[src/rtl/pwm_pkg.sv]
// Shared constants and helpers for the 16-pin PWM output peripheral.
// Holds counter width, channel count, full-duty code and the pin mux.
package pwm_pkg;

    localparam int PWM_CNT_W = 8;
    localparam int NUM_CH    = 16;

    localparam logic [PWM_CNT_W-1:0] DUTY_FULL = 8'hFF;
    localparam logic [PWM_CNT_W-1:0] CNT_LAST  = 8'hFF;

    // Disabled pin is forced low regardless of its PWM select.
    function automatic logic mux_pin(
        input logic en_out,
        input logic en_pwm,
        input logic sig
    );
        logic r;
        r = 1'b0;
        if (en_out) begin
            r = en_pwm ? sig : 1'b1;
        end
        return r;
    endfunction

endpackage

[src/rtl/pwm_prescaler.sv]
// Divides clk into a one-cycle tick every CLK_DIV clocks.
// Ports: clk, rst (sync, active-high), tick (comb from counter).
import pwm_pkg::*;

module pwm_prescaler #(
    parameter int CLK_DIV = 13
) (
    input  logic clk,
    input  logic rst,
    output logic tick
);

    localparam int CW = (CLK_DIV > 1) ? $clog2(CLK_DIV) : 1;
    localparam logic [CW-1:0] LAST = CW'(CLK_DIV - 1);

    logic [CW-1:0] cnt;

    assign tick = (cnt == LAST);

    always_ff @(posedge clk) begin
        if (rst) begin
            cnt <= '0;
        end else if (tick) begin
            cnt <= '0;
        end else begin
            cnt <= cnt + 1'b1;
        end
    end

endmodule

[src/rtl/pwm_peripheral.sv]
// Shared 8-bit PWM with double-buffered duty driving 16 output pins.
// Ports: clk, rst, enable/PWM-select bytes, pwm_duty_cycle, out, period_start.
import pwm_pkg::*;

module pwm_peripheral #(
    parameter int CLK_DIV = 13
) (
    input  logic              clk,
    input  logic              rst,
    input  logic [7:0]        en_reg_out_7_0,
    input  logic [7:0]        en_reg_out_15_8,
    input  logic [7:0]        en_reg_pwm_7_0,
    input  logic [7:0]        en_reg_pwm_15_8,
    input  logic [7:0]        pwm_duty_cycle,
    output logic [NUM_CH-1:0] out,
    output logic              period_start
);

    logic                 tick;
    logic                 boundary;
    logic                 load_pending;
    logic                 pwm_sig;
    logic [PWM_CNT_W-1:0] pwm_cnt;
    logic [PWM_CNT_W-1:0] duty_shadow;
    logic [PWM_CNT_W-1:0] duty_eff;
    logic [NUM_CH-1:0]    en_out;
    logic [NUM_CH-1:0]    en_pwm;
    logic [NUM_CH-1:0]    out_nxt;

    pwm_prescaler #(
        .CLK_DIV(CLK_DIV)
    ) u_prescaler (
        .clk (clk),
        .rst (rst),
        .tick(tick)
    );

    assign en_out   = {en_reg_out_15_8, en_reg_out_7_0};
    assign en_pwm   = {en_reg_pwm_15_8, en_reg_pwm_7_0};
    assign boundary = tick && (pwm_cnt == CNT_LAST);

    // On the first cycle after reset the shadow is being loaded on this
    // very edge; use the requested duty directly so the first period
    // already has its full high phase.
    assign duty_eff = load_pending ? pwm_duty_cycle : duty_shadow;
    assign pwm_sig  = (duty_eff == DUTY_FULL) || (pwm_cnt < duty_eff);

    always_comb begin
        out_nxt = '0;
        for (int i = 0; i < NUM_CH; i++) begin
            out_nxt[i] = mux_pin(en_out[i], en_pwm[i], pwm_sig);
        end
    end

    always_ff @(posedge clk) begin
        if (rst) begin
            out          <= '0;
            period_start <= 1'b0;
            pwm_cnt      <= '0;
            duty_shadow  <= '0;
            load_pending <= 1'b1;
        end else begin
            out          <= out_nxt;
            period_start <= boundary;
            load_pending <= 1'b0;
            if (tick) begin
                pwm_cnt <= pwm_cnt + 1'b1;
            end
            if (load_pending || boundary) begin
                duty_shadow <= pwm_duty_cycle;
            end
        end
    end

endmodule

[config.mk]
export PLATFORM = asap7
export DESIGN_NAME = pwm_peripheral
export DESIGN_NICKNAME = d
export VERILOG_FILES = /design/src/rtl/pwm_pkg.sv /design/src/rtl/pwm_prescaler.sv /design/src/rtl/pwm_peripheral.sv
export SDC_FILE = /design/constraint.sdc
export NUM_CORES = 1
export LEC_CHECK = 0
export BUFFER_PORTS_ARGS = -buffer_cell BUFx4_ASAP7_75t_R
export CAP_MARGIN = 10
export CORE_MARGIN = 1
export CORE_UTILIZATION = 50
export CORNER = BC
export DETAILED_ROUTE_END_ITERATION = 16
export GPL_TIMING_DRIVEN = 1
export HOLD_SLACK_MARGIN = 8.0
export MAX_ROUTING_LAYER = M5
export PLACE_DENSITY_LB_ADDON = 0.15
export RECOVER_POWER = 25
export SYNTH_ARGS = -nofsm -noshare
export SYNTH_HDL_FRONTEND = slang
export SYNTH_SLANG_ARGS = --single-unit
export TNS_END_PERCENT = 20
[constraint.sdc]
# times in ps, capacitances in fF
create_clock -name clk -period 190 [get_ports clk]
set_input_delay 19 -clock clk [delete_from_list [all_inputs] [get_ports clk]]
set_output_delay 19 -clock clk [all_outputs]
set_load 0.5 [all_outputs]
[asap7_excerpts/config.mk]
# Excerpt of asap7/config.mk
# The design's config.mk overrides what is set with ?=.
export DONT_USE_CELLS          = *x1p*_ASAP7* *xp*_ASAP7*
export DONT_USE_CELLS          += SDF* ICG*
export MIN_ROUTING_LAYER       ?= M2
export MIN_CLK_ROUTING_LAYER   ?= M4
export MAX_ROUTING_LAYER       ?= M7
[asap7_excerpts/tech.lef]
# Excerpt of asap7/lef/asap7_tech_1x_201209.lef
LAYER M2
  TYPE ROUTING ;
  DIRECTION HORIZONTAL ;
  WIDTH 0.018 ;
  PITCH 0.045 0.036 ;
END M2
LAYER M3
  TYPE ROUTING ;
  DIRECTION VERTICAL ;
  PITCH 0.036 ;
  WIDTH 0.018 ;
END M3
LAYER M4
  TYPE ROUTING ;
  DIRECTION HORIZONTAL ;
  PITCH 0.048 ;
  WIDTH 0.024 ;
END M4
LAYER M5
  TYPE ROUTING ;
  DIRECTION VERTICAL ;
  PITCH 0.048 ;
  WIDTH 0.024 ;
END M5
LAYER M6
  TYPE ROUTING ;
  DIRECTION HORIZONTAL ;
  PITCH 0.064 ;
  WIDTH 0.032 ;
END M6
LAYER M7
  TYPE ROUTING ;
  DIRECTION VERTICAL ;
  PITCH 0.064 ;
  WIDTH 0.032 ;
  TYPE ROUTING ;
  DIRECTION VERTICAL ;
END M7
# Excerpt of asap7/lef/asap7sc7p5t_28_R_1x_220121a.lef
SITE asap7sc7p5t
  CLASS CORE ;
  SIZE 0.054 BY 0.270 ;
END asap7sc7p5t
[asap7_excerpts/setRC.tcl]
# Excerpt of asap7/setRC.tcl
# kohm/um and fF/um, for estimates until the routed wires are extracted.
set_layer_rc -layer M2 -resistance 4.62311E-02 -capacitance 1.84542E-01
set_layer_rc -layer M3 -resistance 3.63251E-02 -capacitance 1.53955E-01
set_layer_rc -layer M4 -resistance 2.03083E-02 -capacitance 1.89434E-01
set_layer_rc -layer M5 -resistance 1.93005E-02 -capacitance 1.71593E-01
set_layer_rc -layer M6 -resistance 1.18619E-02 -capacitance 1.76146E-01
set_layer_rc -layer M7 -resistance 1.25311E-02 -capacitance 1.47030E-01
set_wire_rc -signal -resistance 3.23151E-02 -capacitance 1.73323E-01
set_wire_rc -clock -resistance 5.13971E-02 -capacitance 1.44549E-01
[asap7_excerpts/cells.lib]
/* Excerpt of the cell library that the flow read, with its values unchanged. Cells: for some kinds
   of gate, the type with the most total area after synthesis of the first run. Some cells of the
   worst setup path after synthesis of the first run are included. Delay tables are given for some
   arcs of that path, cut to the rows and columns near its slews and loads. Further tables are
   examples, with their first few index points only. Units and nominal conditions, the same in each
   file, are given once. Other cells, attributes and tables are omitted. */
/* asap7/lib/NLDM/asap7sc7p5t_AO_RVT_FF_nldm_211120.lib.gz */
library (asap7sc7p5t_AO_RVT_FF_nldm_211120) {
  delay_model : table_lookup;
  capacitive_load_unit (1,ff);
  leakage_power_unit : "1pW";
  time_unit : "1ps";
  voltage_unit : "1V";
  nom_temperature : 0;
  nom_voltage : 0.77;
  operating_conditions (PVT_0P77V_0C) {
    process : 1;
    temperature : 0;
    voltage : 0.77;
  }
  cell (AOI221x1_ASAP7_75t_R) {
    area : 0.20412;
    leakage_power () {
      value : 61.2019;
    }
    pin (Y) {
      direction : output;
      function : "(!A1 * !B1 * !C) + (!A1 * !B2 * !C) + (!A2 * !B1 * !C) + (!A2 * !B2 * !C)";
      max_capacitance : 46.08;
    }
    pin (A1) {
      direction : input;
      capacitance : 0.975663;
    }
    pin (A2) {
      direction : input;
      capacitance : 0.929709;
    }
    pin (B1) {
      direction : input;
      capacitance : 0.978058;
    }
    pin (B2) {
      direction : input;
      capacitance : 0.937198;
    }
    pin (C) {
      direction : input;
      capacitance : 0.953341;
    }
  }
}
/* asap7/lib/NLDM/asap7sc7p5t_INVBUF_RVT_FF_nldm_220122.lib.gz */
library (asap7sc7p5t_INVBUF_RVT_FF_nldm_211120) {
  lu_table_template (delay_template_7x7_x1) {
    variable_1 : input_net_transition;
    variable_2 : total_output_net_capacitance;
  }
  cell (BUFx6f_ASAP7_75t_R) {
    area : 0.1458;
    pin (Y) {
      direction : output;
      function : "A";
      max_capacitance : 184.32;
      timing () {
        related_pin : "A";
        timing_sense : positive_unate;
        timing_type : combinational;
        cell_fall (delay_template_7x7_x1) {
          index_1 ("10, 20");
          index_2 ("2.88, 5.76, 11.52, 23.04");
          values ( \
            "13.3651, 14.9841, 17.745, 22.5971", \
            "16.4406, 18.0847, 20.795, 25.6444" \
          );
        }
      }
    }
    pin (A) {
      direction : input;
      capacitance : 1.33316;
    }
  }
  cell (INVx1_ASAP7_75t_R) {
    area : 0.04374;
    leakage_power () {
      value : 32.6162;
    }
    pin (Y) {
      direction : output;
      function : "!A";
      max_capacitance : 46.08;
    }
    pin (A) {
      direction : input;
      capacitance : 0.683716;
    }
  }
}
/* asap7/lib/NLDM/asap7sc7p5t_SIMPLE_RVT_FF_nldm_211120.lib.gz */
library (asap7sc7p5t_SIMPLE_RVT_FF_nldm_250407) {
  lu_table_template (delay_template_7x7) {
    variable_1 : input_net_transition;
    variable_2 : total_output_net_capacitance;
  }
  cell (AND2x2_ASAP7_75t_R) {
    area : 0.08748;
    cell_leakage_power : 91.3895;
    leakage_power () {
      value : 91.3895;
    }
    pin (Y) {
      direction : output;
      function : "(A * B)";
      max_capacitance : 92.16;
    }
    pin (A) {
      direction : input;
      capacitance : 0.565527;
    }
    pin (B) {
      direction : input;
      capacitance : 0.577011;
    }
  }
  cell (NAND2x1_ASAP7_75t_R) {
    area : 0.08748;
    cell_leakage_power : 73.0228;
    leakage_power () {
      value : 73.0228;
    }
    pin (Y) {
      direction : output;
      function : "(!A) + (!B)";
      max_capacitance : 46.08;
    }
    pin (A) {
      direction : input;
      capacitance : 1.07898;
    }
    pin (B) {
      direction : input;
      capacitance : 1.08055;
    }
  }
  cell (NAND2x2_ASAP7_75t_R) {
    area : 0.1458;
    pin (Y) {
      direction : output;
      function : "(!A) + (!B)";
      max_capacitance : 92.16;
      timing () {
        related_pin : "B";
        timing_sense : negative_unate;
        timing_type : combinational;
        cell_rise (delay_template_7x7) {
          index_1 ("10, 20");
          index_2 ("2.88, 5.76, 11.52");
          values ( \
            "10.0419, 14.0515, 21.8378", \
            "12.9648, 17.418, 25.23" \
          );
        }
      }
    }
    pin (A) {
      direction : input;
      capacitance : 2.09909;
    }
    pin (B) {
      direction : input;
      capacitance : 2.22176;
    }
  }
  cell (OR2x2_ASAP7_75t_R) {
    area : 0.08748;
    pin (Y) {
      direction : output;
      function : "(A) + (B)";
      max_capacitance : 92.16;
      timing () {
        related_pin : "B";
        timing_sense : positive_unate;
        timing_type : combinational;
        cell_fall (delay_template_7x7) {
          index_1 ("20, 40");
          index_2 ("1.44, 2.88");
          values ( \
            "20.7449, 23.1828", \
            "25.3558, 27.8826" \
          );
        }
      }
    }
    pin (A) {
      direction : input;
      capacitance : 0.574119;
    }
    pin (B) {
      direction : input;
      capacitance : 0.572042;
    }
  }
}
/* asap7/lib/NLDM/asap7sc7p5t_SEQ_RVT_FF_nldm_220123.lib */
library (asap7sc7p5t_SEQ_RVT_FF_nldm_220123) {
  lu_table_template (delay_template_7x7) {
    variable_1 : input_net_transition;
    variable_2 : total_output_net_capacitance;
  }
  power_lut_template (passive_power_template_7x1) {
    variable_1 : input_transition_time;
  }
  cell (DFFHQNx1_ASAP7_75t_R) {
    area : 0.2916;
    leakage_power () {
      value : 150.698;
    }
    pin (QN) {
      direction : output;
      function : "IQN";
      max_capacitance : 46.08;
      timing () {
        related_pin : "CLK";
        timing_sense : non_unate;
        timing_type : rising_edge;
        cell_fall (delay_template_7x7) {
          index_1 ("5, 10, 20");
          index_2 ("1.44, 2.88");
          values ( \
            "35.789, 41.5655", \
            "37.3171, 43.095", \
            "40.0331, 45.8049" \
          );
        }
      }
    }
    pin (CLK) {
      direction : input;
      capacitance : 0.52201;
      internal_power () {
        when : "(!D * !QN)";
        fall_power (passive_power_template_7x1) {
          index_1 ("5, 10");
          values ( \
            "0.729938, 0.724046" \
          );
        }
      }
    }
    pin (D) {
      direction : input;
      capacitance : 0.62135;
    }
    ff (IQN,IQNN) {
      clocked_on : "CLK";
      next_state : "!D";
    }
  }
}
After elaboration in Yosys (flattened, before gate mapping):

Cells that the tools add are included.

* bits in registers: 38
* bits of input ports: 42
* output and inout bits: 17
* word-level logic and storage cells: 81

* add/sub/neg operators: 2
* magnitude comparators: 1
* eq/ne operators: 3
* muxes and demuxes: 18
* bitwise operators: 16
* reduce and logical (&&, ||, !) cells: 20

Operators with widths (count)
* OR reduction 2 bit: 17
* two-way mux 1 bit: 17
* == test 8 bit (second input constant): 2
* inverter 1 bit: 16
* adder 8 x 1 -> 8 bit (second input constant): 1
* < comparator 8 bit: 1
* two-way mux 8 bit: 1
* adder 4 x 1 -> 4 bit (second input constant): 1
* == test 4 bit (second input constant): 1
* logical OR 1 bit: 2
* logical AND 1 bit: 1

Longest topological paths before layout:

Gate-level depths: netlist of the first run.

* depth after elaboration: 4
* mapped depth: 9
* gate-level depth less buffers: 5

Hierarchy:

Synthesis of the first run repeated with hierarchy kept, for this count alone.

* cell total of the unflattened synthesis: 209
* area, all modules: 27.673 µm²

Modules (own cells, without submodules)
* pwm_peripheral: times used 1, cells each 184, area an instance 24.422 µm², seq. area each 9.914 µm²
* pwm_prescaler: times used 1, cells each 25, area an instance 3.251 µm², seq. area each 1.166 µm²

Least setup slack after synthesis of the first run:

Ideal clock, no wire load.

* path type: reg2reg
* start point: register pwm_cnt[1]
* end point: register duty_shadow[0]
* setup time: 15.2 ps
* arrival time: 184.8 ps
* data required time: 174.8 ps
* slack: -10.0 ps
* stages on the path, launching flop included: 7
* buffers on the path: 1
* period minus slack after synthesis: 200.0 ps
* cell sequence: DFFHQNx1 > OR2x2 > OR5x1 > OR4x1 > BUFx6f > NAND2x2 > OA211x2

* cells in the longest elaborated chain, start to end: 3

Ends and longest elaborated chain
* start, declared: line pwm_peripheral.sv:23 `logic [PWM_CNT_W-1:0] pwm_cnt;`
* start signal, assigned: line pwm_peripheral.sv:67 `pwm_cnt <= pwm_cnt + 1'b1;`
* == test 8 bit: line pwm_peripheral.sv:40 `assign boundary = tick && (pwm_cnt == CNT_LAST);`
* logical AND 1 bit: line pwm_peripheral.sv:40
* logical OR 1 bit: line pwm_peripheral.sv:69 `if (load_pending || boundary) begin`
* end signal, assigned: line pwm_peripheral.sv:70 `duty_shadow <= pwm_duty_cycle;`
* end, declared: line pwm_peripheral.sv:24 `logic [PWM_CNT_W-1:0] duty_shadow;`

Every way passes these cells.
A chain may end at the register's enable or synchronous reset.

Worst setup path in the final report of the first run:

* start point: register load_pending
* end point: register out[1]

* cells in the longest elaborated chain, start to end: 4
* elaborated cells on any way between the ends: 5
* classes of those cells: order compare: 1; eq/ne: 1; mux: 2; reduce/logical: 1

Ends and longest elaborated chain
* start, declared: line pwm_peripheral.sv:21 `logic load_pending;`
* start signal, assigned: line pwm_peripheral.sv:61 `load_pending <= 1'b1;`
* start signal, assigned: line pwm_peripheral.sv:65 `load_pending <= 1'b0;`
* two-way mux 8 bit (*): line pwm_peripheral.sv:45 `assign duty_eff = load_pending ? pwm_duty_cycle : duty_shadow;`
* < comparator 8 bit or == test 8 bit (tied branches): line pwm_peripheral.sv:46 `assign pwm_sig = (duty_eff == DUTY_FULL) || (pwm_cnt < duty_eff);`
* logical OR 1 bit (*): line pwm_peripheral.sv:46
* two-way mux 1 bit (*): line pwm_pkg.sv:20 `r = en_pwm ? sig : 1'b1;`
* end signal, assigned: line pwm_peripheral.sv:63 `out <= out_nxt;`
* end, declared: line pwm_peripheral.sv:15 `output logic [NUM_CH-1:0] out,`

Every way passes the cells marked *; elsewhere a longest branch is shown, timed or not.

The excerpt's cells in the synthesized netlist of the first run:

Cells by type
* DFFHQNx1: count 38, area of all instances 11.081 µm²
* AOI221x1: count 16, area of all instances 3.266 µm²
* AND2x2: count 26, area of all instances 2.274 µm²
* NAND2x1: count 21, area of all instances 1.837 µm²
* INVx1: count 36, area of all instances 1.575 µm²
* BUFx6f: count 6, area of all instances 0.875 µm²
* OR2x2: count 5, area of all instances 0.437 µm²
* NAND2x2: count 1, area of all instances 0.146 µm²
* other types (29): count 112, area of all instances 12.145 µm²
* total: count 261, area of all instances 33.636 µm²

Worst setup path after synthesis of the first run, arc by arc:

Ideal clock, no wire load.

* path type: reg2reg
* clock arrival at the launching flip-flop: 0.0 ps

Arcs
* DFFHQNx1: arc CLK->QN, transitions rise->fall, input transition 0.0 ps, fanout 3, load 2.63 fF, cell delay 39.0 ps, arrival at the output 39.0 ps
* OR2x2: arc B->Y, transitions fall->fall, input transition 23.5 ps, fanout 1, load 0.56 fF, cell delay 20.1 ps, arrival at the output 59.1 ps
* OR5x1: arc E->Y, transitions fall->fall, input transition 6.2 ps, fanout 6, load 4.06 fF, cell delay 43.5 ps, arrival at the output 102.6 ps
* OR4x1: arc C->Y, transitions fall->fall, input transition 28.2 ps, fanout 1, load 1.33 fF, cell delay 31.4 ps, arrival at the output 134.0 ps
* BUFx6f: arc A->Y, transitions fall->fall, input transition 13.3 ps, fanout 10, load 7.90 fF, cell delay 17.0 ps, arrival at the output 151.0 ps
* NAND2x2: arc B->Y, transitions fall->rise, input transition 10.2 ps, fanout 8, load 4.56 fF, cell delay 12.5 ps, arrival at the output 163.5 ps
* OA211x2: arc A2->Y, transitions rise->rise, input transition 20.1 ps, fanout 1, load 0.62 fF, cell delay 21.4 ps, arrival at the output 184.8 ps

* arrival time: 184.8 ps
* data required time: 174.8 ps
* slack: -10.0 ps

==> out/qor.csv, run 1 <==
stage,metric,value,unit
clock_network,clk_latency,40,ps
worst_setup_path,critPathCaptureType,flop,
floorplan,start_util,50.9,%
timing,finalClockSkew,4.75,ps
clock_network,cts_root_buf,BUFx2,
route,dr.first_iter.drc_count,32,
timing,min_period,202,ps
global_routing,grt_pass1_vias,2742,
timing,setup_ws,-12.4,ps
cells_and_area,areaGrowthSynthToFinish,41.8,%
clock_network,clkTransAtPathRegs,26,ps
timing,hold_ws,10.4,ps
route,vias_per_cell,6.14,
timing,tightestPinTransition,47.5,ps
worst_hold_path,min_path_type,in -> reg,
route,via_count,2807,
synthesis,ys_seq_elements,38,
timing,fin_setup_tns,-165,ps
run_status,violations,negative setup slack,
worst_setup_path,endpoint,out[1],
worst_setup_path,cp_max_fo,8,
route,m2Wirelength,265,um
clock_network,cts_made_buffers,5,
worst_setup_path,cp-start-kind,flop,
placement,dp.cells,390,
global_routing,grt_max_degree,24,
placement,place_area,42.0,um^2
placement,gp_congestion,0.520,
floorplan,core-area,66.0,um^2
clock_network,h-tree-depth,2,
worst_setup_path,path_cells,BUFx6f > AND2x2 > OR4x1 > AO221x2 > BUFx6f > AND2x2 > AOI221x1,
run_status,status,finished with violations,
worst_setup_path,worstSetupPathType,reg -> reg,
floorplan,io_pins,59,
synthesis,ys_types,37,
power_and_ir_drop,worst_ir_drop_vdd,0.00296,V
worst_setup_path,cp_slowest_cell,DFFHQNx1,
synthesis,yosys_warnings,1,
synthesis,synthCells,261,
timing,final.period_utilization,107,%
cells_and_area,fillers,339,
cells_and_area,drive_above_1_share,55.4,%
global_routing,track_usage,11.9,%
timing,finalHoldViolations,0,
worst_setup_path,r2r-start,load_pending,
cells_and_area,nNetsFinal,438,
worst_setup_path,rr_endpoint,out[1],
worst_setup_path,startpoint,load_pending,
synthesis,syn_nets,303,
job,maxCapViolCount,0,
timing,setup_viol,16,
timing,fmax,4940,MHz
cells_and_area,final_core_util,72.2,%
timing,slew_viol_final,0,
clock_network,cts_tree,built,
global_routing,grt_pass1_wl,1.20,mm
floorplan,num_rows,30,
synthesis,avgSynthCellArea,0.129,um^2
worst_setup_path,max_stage_delay,47,ps
floorplan,chipWidth,10.2,um
worst_setup_path,r2r_cells,7,
power_and_ir_drop,p_leak,31.7,nW
global_routing,overflow,0,
cells_and_area,final_cells,457,
timing,grt_setup_unrepaired,true,
power_and_ir_drop,power-per-cell-area,14000,nW/um^2
timing,relSlewSlack,85.2,%
synthesis,seq_area_frac_synth,32.9,%
cells_and_area,diodes,0,
route,dr.pass1.iters,4,
placement,hpwl,476,um
placement,port_buffers,58,
floorplan,dieHeight,10.2,um
cells_and_area,final_area,47.7,um^2
worst_setup_path,crit_arrival,231,ps
clock_network,cts.sinks,38,
worst_setup_path,r2r_setup_slack,-12,ps
synthesis,synth_area,33.6,um^2
route,drc,0,
clock_network,clockBufferDepth,2,
route,totalWireLength,739,um
route,detail_route.wl_per_cell,1.62,um
route,wl_m3,378,um
floorplan,fp.dieArea,104,um^2
route,postRouteAntennaNets,0,
worst_setup_path,required,219,ps
route,wl_m4,64,um
[layout by cell type (no fill, tap or decap), drive strengths merged]
master / Yosys / layout
NAND3: 1 / 1
OR4: 6 / 6
AO32: 1 / 1
OR3: 6 / 6
AO221: 1 / 1
MAJ: 3 / 3
AO22: 1 / 1
INV: 38 / 40
OA33: 1 / 1
XNOR2: 3 / 3
NOR2: 8 / 8
OR2: 5 / 5
AND4: 18 / 18
OAI21: 7 / 7
AO21: 10 / 10
NAND2: 22 / 22
BUF: 20 / 153
OA211: 11 / 12
AND2: 26 / 26
DFFHQN: 38 / 38
OA21: 4 / 4
OR5: 3 / 3
AOI221: 16 / 16
XOR2: 3 / 3
AND3: 6 / 6
OAI22: 1 / 1
AOI21: 2 / 2
[area by class of cell]
cell class | count | area [um^2] | area share, %
clock inverter | 2 | 0.146 | 0.306
tap | 60 | 1.75 | 3.67
sequential | 38 | 11.1 | 23.2
timing repair buffer | 147 | 13.7 | 28.8
clock buffer | 6 | 0.481 | 1.01
multi-input combinational | 166 | 18.8 | 39.4
inverter | 38 | 1.71 | 3.58
[worst min-delay path by stage]
stage               startpoint      endpoint  slack, ps  cells after the start
floorplan                  rst  load_pending         10                      0
global placement           rst  load_pending         30                      1
detailed placement         rst  load_pending         30                      1
CTS                        rst  load_pending          9                      3
global route               rst  load_pending          9                      3
finish                     rst  load_pending         10                      3
[critical path: cells and delay by family, from the launching register on]
family,cells,cell delay (ps)
compound gates,2,47
flops,1,47
buf+inv,2,38
simple gates,3,57
[where the power goes]
part	internal (mW)	total, mW	switching [mW]	leakage [nW]
clock network	0.0542	0.161	0.107	0.402
registers	0.311	0.318	0.00759	6.12
logic	0.114	0.189	0.0753	25.2
total	0.479	0.669	0.189	31.7
[cells by family (layout without fill, tap and decap cells)]
| logic type | count (synthesis) | after routing | share of synthesized area (%) |
|---|---|---|---|
| buffers and inverters | 58 | 193 | 12.1 |
| xor gates and xnor gates | 6 | 6 | 2.90 |
| adders and majority gates | 3 | 3 | 1.17 |
| AOI/OAI and AO/OA | 55 | 56 | 22.5 |
| DFF | 38 | 38 | 32.9 |
| and+or+nand+nor | 101 | 101 | 28.3 |
[metrics by stage]
step | worst slack (ps) | power, mW
global placement | -6.27 | 0.486
detailed placement | -9.18 | 0.488
CTS | -7.96 | 0.670
finish | -12.4 | 0.669
floorplan | -9.21 | 0.428
global route | -16.9 | 0.688
[state kept, by name (all words and copies together), names as in the netlist]
| register | flops |
|---|---|
| out | 16 |
| duty_shadow | 8 |
| pwm_cnt | 8 |
| u_prescaler.cnt | 4 |
| load_pending | 1 |
| period_start | 1 |
[cells in the mapped netlist]
cell	instances	area, um^2
XNOR2x2	3	0.481
BUFx3	4	0.350
AND3x1	6	0.525
NAND3x1	1	0.160
NOR2x1	6	0.525
DFFHQNx1	38	11.1
AND4x2	1	0.117
OAI21x1	7	0.816
AOI21x1	2	0.233
AO221x1	1	0.146
NOR2x2	2	0.292
AND2x2	26	2.27
BUFx12f	2	0.525
MAJx2	3	0.394
BUFx2	7	0.510
AOI221x1	16	3.27
OA21x2	4	0.408
OR4x1	6	0.612
OA33x2	1	0.146
OA211x2	11	1.28
AO21x1	10	0.875
INVx2	1	0.0583
OAI22x1	1	0.146
INVx3	1	0.0729
OR3x1	6	0.525
AO32x1	1	0.117
NAND2x1	21	1.84
NAND2x2	1	0.146
BUFx4f	1	0.117
AO22x1	1	0.131
INVx1	36	1.57
OR2x2	5	0.437
AND4x1	17	1.74
XOR2x2	2	0.321
XOR2x1	1	0.175
OR5x1	3	0.350
BUFx6f	6	0.875
[per-layer routing]
layer | up-vias | global-route usage [%] | part of all wire, %
M1 | 1175 | - | -
M2 | 1451 | 17.9 | 36
M3 | 148 | 20.5 | 51
M4 | 33 | 2.76 | 8.7
M5 | 0 | 2.79 | 4.2
M6 | 0 | - | 0
M7 | - | - | 0
[repair_timing]
action	CTS	global route
gates cloned	7	0
hold buffers	50	0
pin swaps	5	3
hold endpoints to repair	19	0
resized for setup	22	1
setup buffers	2	0
endpoints found under the setup margin	24	24
Note: power is estimated with default switching activity, not from simulation.
==> run 2, diff against run 1 <==
CORE_UTILIZATION = 40   (was 50)
==> run 2 against run 1 <==
Compared with the run above:
- worst hold slack lost 2.0 ps
- cell area shrank 2.3%
- largest power group unchanged
- the run still ends with negative setup slack unresolved
- sequential power is essentially flat
- non-clock buffer count shrank 13
- first-iteration DRC count grew 140%
- combinational power shrank 4%
- power grew 3.5%
- sequential cell count is the same
- setup slack gained 0.31 ps
- global-route usage shrank 3.0 points
==> out/qor.csv, run 2 (same netlist as run 1, synthesis figures left out) <==
stage,metric,value,unit,change
worst_setup_path,cp-start-kind,flop,,
clock_network,cts_tree,built,,
global_routing,grt_max_degree,25,,+4.2%
worst_setup_path,critPathCaptureType,flop,,
floorplan,fp.dieArea,125,um^2,+20%
global_routing,track_usage,8.89,%,-3.0 points
worst_setup_path,cp_max_fo,12,,+4
worst_setup_path,crit_family,compound AO/OA/AOI/OAI gates,,
cells_and_area,final_cells,450,,-1.5%
clock_network,clockBufferDepth,2,,unchanged
worst_setup_path,cp_num_buf_inv,3,,+1
power_and_ir_drop,p_leak,30.3,nW,-4.4%
route,vias_per_cell,5.83,,-5.1%
cells_and_area,largest_reg_flops,16,,unchanged
route,via_count,2624,,-6.5%
placement,port_buffers,58,,unchanged
clock_network,cts_root_buf,BUFx2,,
worst_setup_path,r2r-start,load_pending,,
route,dr.pass1.iters,4,,unchanged
cells_and_area,multiInputGateArea,18.8,um^2,about the same
floorplan,core-area,81.3,um^2,+23%
timing,min_period,202,ps,-0.311 ps
floorplan,start_util,41.4,%,-9.6 points
worst_setup_path,cpMostUsedCell,BUFx6f,,
route,dr.first_iter.drc_count,76,,+140%
timing,relSlewSlack,84.3,%,-0.90 points
placement,hpwl,486,um,+2.0%
timing,hold_ws,8.44,ps,-1.97 ps
timing,setup_ws,-12.1,ps,+0.311 ps
route,totalWireLength,670,um,-9.3%
clock_network,cts_made_buffers,5,,unchanged
floorplan,chipWidth,11.2,um,+9.5%
timing,final.period_utilization,106,%,-0.16 points
floorplan,num_rows,33,,+10%
timing,tightestPinTransition,50.4,ps,+2.87 ps
floorplan,io_pins,59,,unchanged
route,detail_route.wl_per_cell,1.49,um,-7.9%
cells_and_area,areaGrowthSynthToFinish,38.6,%,
timing,fmax,4950,MHz,+0.15%
worst_setup_path,r2r_setup_slack,-12,ps,about the same
clock_network,clkTransAtPathRegs,27,ps,about the same
timing,finalHoldViolations,0,,unchanged
worst_setup_path,startpoint,load_pending,,
cells_and_area,fillers,435,,+28%
worst_setup_path,endpoint,out[3],,
clock_network,cts.sinks,38,,unchanged
placement,gp_congestion,0.525,,+1.1%
clock_network,clk_latency,39,ps,about the same
timing,setup_viol,16,,unchanged
worst_setup_path,crit_arrival,229,ps,-2 ps
cells_and_area,nNetsFinal,425,,-3.0%
power_and_ir_drop,worst_ir_drop_vdd,0.00389,V,+31%
floorplan,dieHeight,11.2,um,+9.5%
global_routing,grt_pass1_vias,2518,,-8.2%
cells_and_area,final_cell_mix,"BUFx4 (58), BUFx2 (52), DFFHQNx1 (38), INVx1 (36), AND2x2 (23)",,
cells_and_area,reg_top3,"out x16, duty_shadow x8, pwm_cnt x8",,
cells_and_area,final_core_util,57.3,%,-15 points
job,maxCapViolCount,0,,unchanged
route,postRouteAntennaNets,0,,unchanged
worst_setup_path,path_cells,BUFx6f > BUFx4f > OA21x2 > XOR2x1 > AO32x1 > BUFx6f > AOI221x1,,
cells_and_area,max_flop_register,out,,
worst_setup_path,required,217,ps,about the same
timing,grt_setup_unrepaired,true,,
worst_setup_path,worstSetupPathType,reg -> reg,,
cells_and_area,layout_commonest_cell,BUFx4,,
route,drc,0,,unchanged
placement,dp.cells,395,,+1.3%
global_routing,overflow,0,,unchanged
worst_setup_path,critical_path_depth,7,,unchanged
worst_setup_path,r2r_cells,7,,unchanged
run_status,violations,negative setup slack,,
power_and_ir_drop,power-per-cell-area,14800,nW/um^2,+5.9%
cells_and_area,diodes,0,,unchanged
worst_setup_path,cp_slowest_cell,DFFHQNx1,,
clock_network,h-tree-depth,2,,unchanged
run_status,status,finished with violations,,
worst_setup_path,max_stage_delay,44,ps,-3 ps
power_and_ir_drop,totalPowerFinal,0.692,mW,+3.5%
worst_hold_path,min_path_type,in -> reg,,
global_routing,grt_pass1_wl,1.12,mm,-6.8%
timing,slew_viol_final,0,,unchanged
timing,finalClockSkew,3.24,ps,-1.51 ps
cells_and_area,ff_latch_area,11.1,um^2,unchanged
cells_and_area,drive_above_1_share,53.4,%,-2.0 points
worst_setup_path,rr_endpoint,out[3],,
==> run 2: changes by cell type in the layout (fill, tap and decap cells not counted), sizes merged <==
| cell | change |
|---|---|
| INV | -2 |
| BUF | -11 |
==> run 2: tightest hold or removal path, stage by stage <==
cell	delay (ps)
BUFx4	15
AND2x2	14
AOI221x1	12
==> run 2: per-stage QoR <==
| step | TNS, ps | area [um^2] | worst slack, ps |
|---|---|---|---|
| final | -142 | 46.6 | -12.1 |
| after global routing | -220 | 46.6 | -15.1 |
| after CTS | -97.8 | 46.5 | -7.54 |
| after detailed placement | -158 | 42.1 | -8.81 |
| after global placement | -141 | 42.1 | -7.29 |
| after floorplan | -188 | 33.6 | -9.21 |
==> run 2: how the worst min path moves through the flow <==
stage                      startpoint      endpoint  slack [ps]  cells after the start
finish              en_reg_pwm_7_0[2]        out[2]           8                      3
global route        en_reg_pwm_7_0[2]        out[2]           8                      3
CTS                 en_reg_out_7_0[5]        out[5]           8                      4
detailed placement                rst  load_pending          30                      1
global placement                  rst  load_pending          30                      1
floorplan                         rst  load_pending          10                      0
==> run 2: report_power, final <==
| part | internal, mW | switching, mW | total (mW) |
|---|---|---|---|
| registers | 0.311 | 0.00740 | 0.318 |
| clock network | 0.0904 | 0.102 | 0.192 |
| logic | 0.110 | 0.0719 | 0.181 |
==> run 2: repair_timing <==
action                                  in CTS  in global routing
pin swaps                                    2                  2
setup buffers                                1                  0
endpoints found under the hold margin       19                  1
gates cloned                                 2                  0
endpoints found under the setup margin      24                 24
gates resized for setup                      5                  1
hold buffers                                43                  1
==> run 2: cell type report <==
| type | instances | share of cell area (%) |
|---|---|---|
| inverters | 38 | 3.66 |
| clock buffers | 8 | 1.69 |
| well taps | 66 | 4.13 |
| repair buffers | 134 | 26.5 |
| multi-input cells | 166 | 40.3 |
| flip-flops and latches | 38 | 23.8 |
==> run 2: metal layers <==
metal | share of wire [%] | track usage (%) | routed length (um)
M2 | 41 | 14.8 | 276
M6 | 0 | - | 0
M5 | 4.9 | 2.12 | 33
M4 | 7.8 | 2.40 | 52
M7 | 0 | - | 0
M3 | 46 | 13.9 | 307
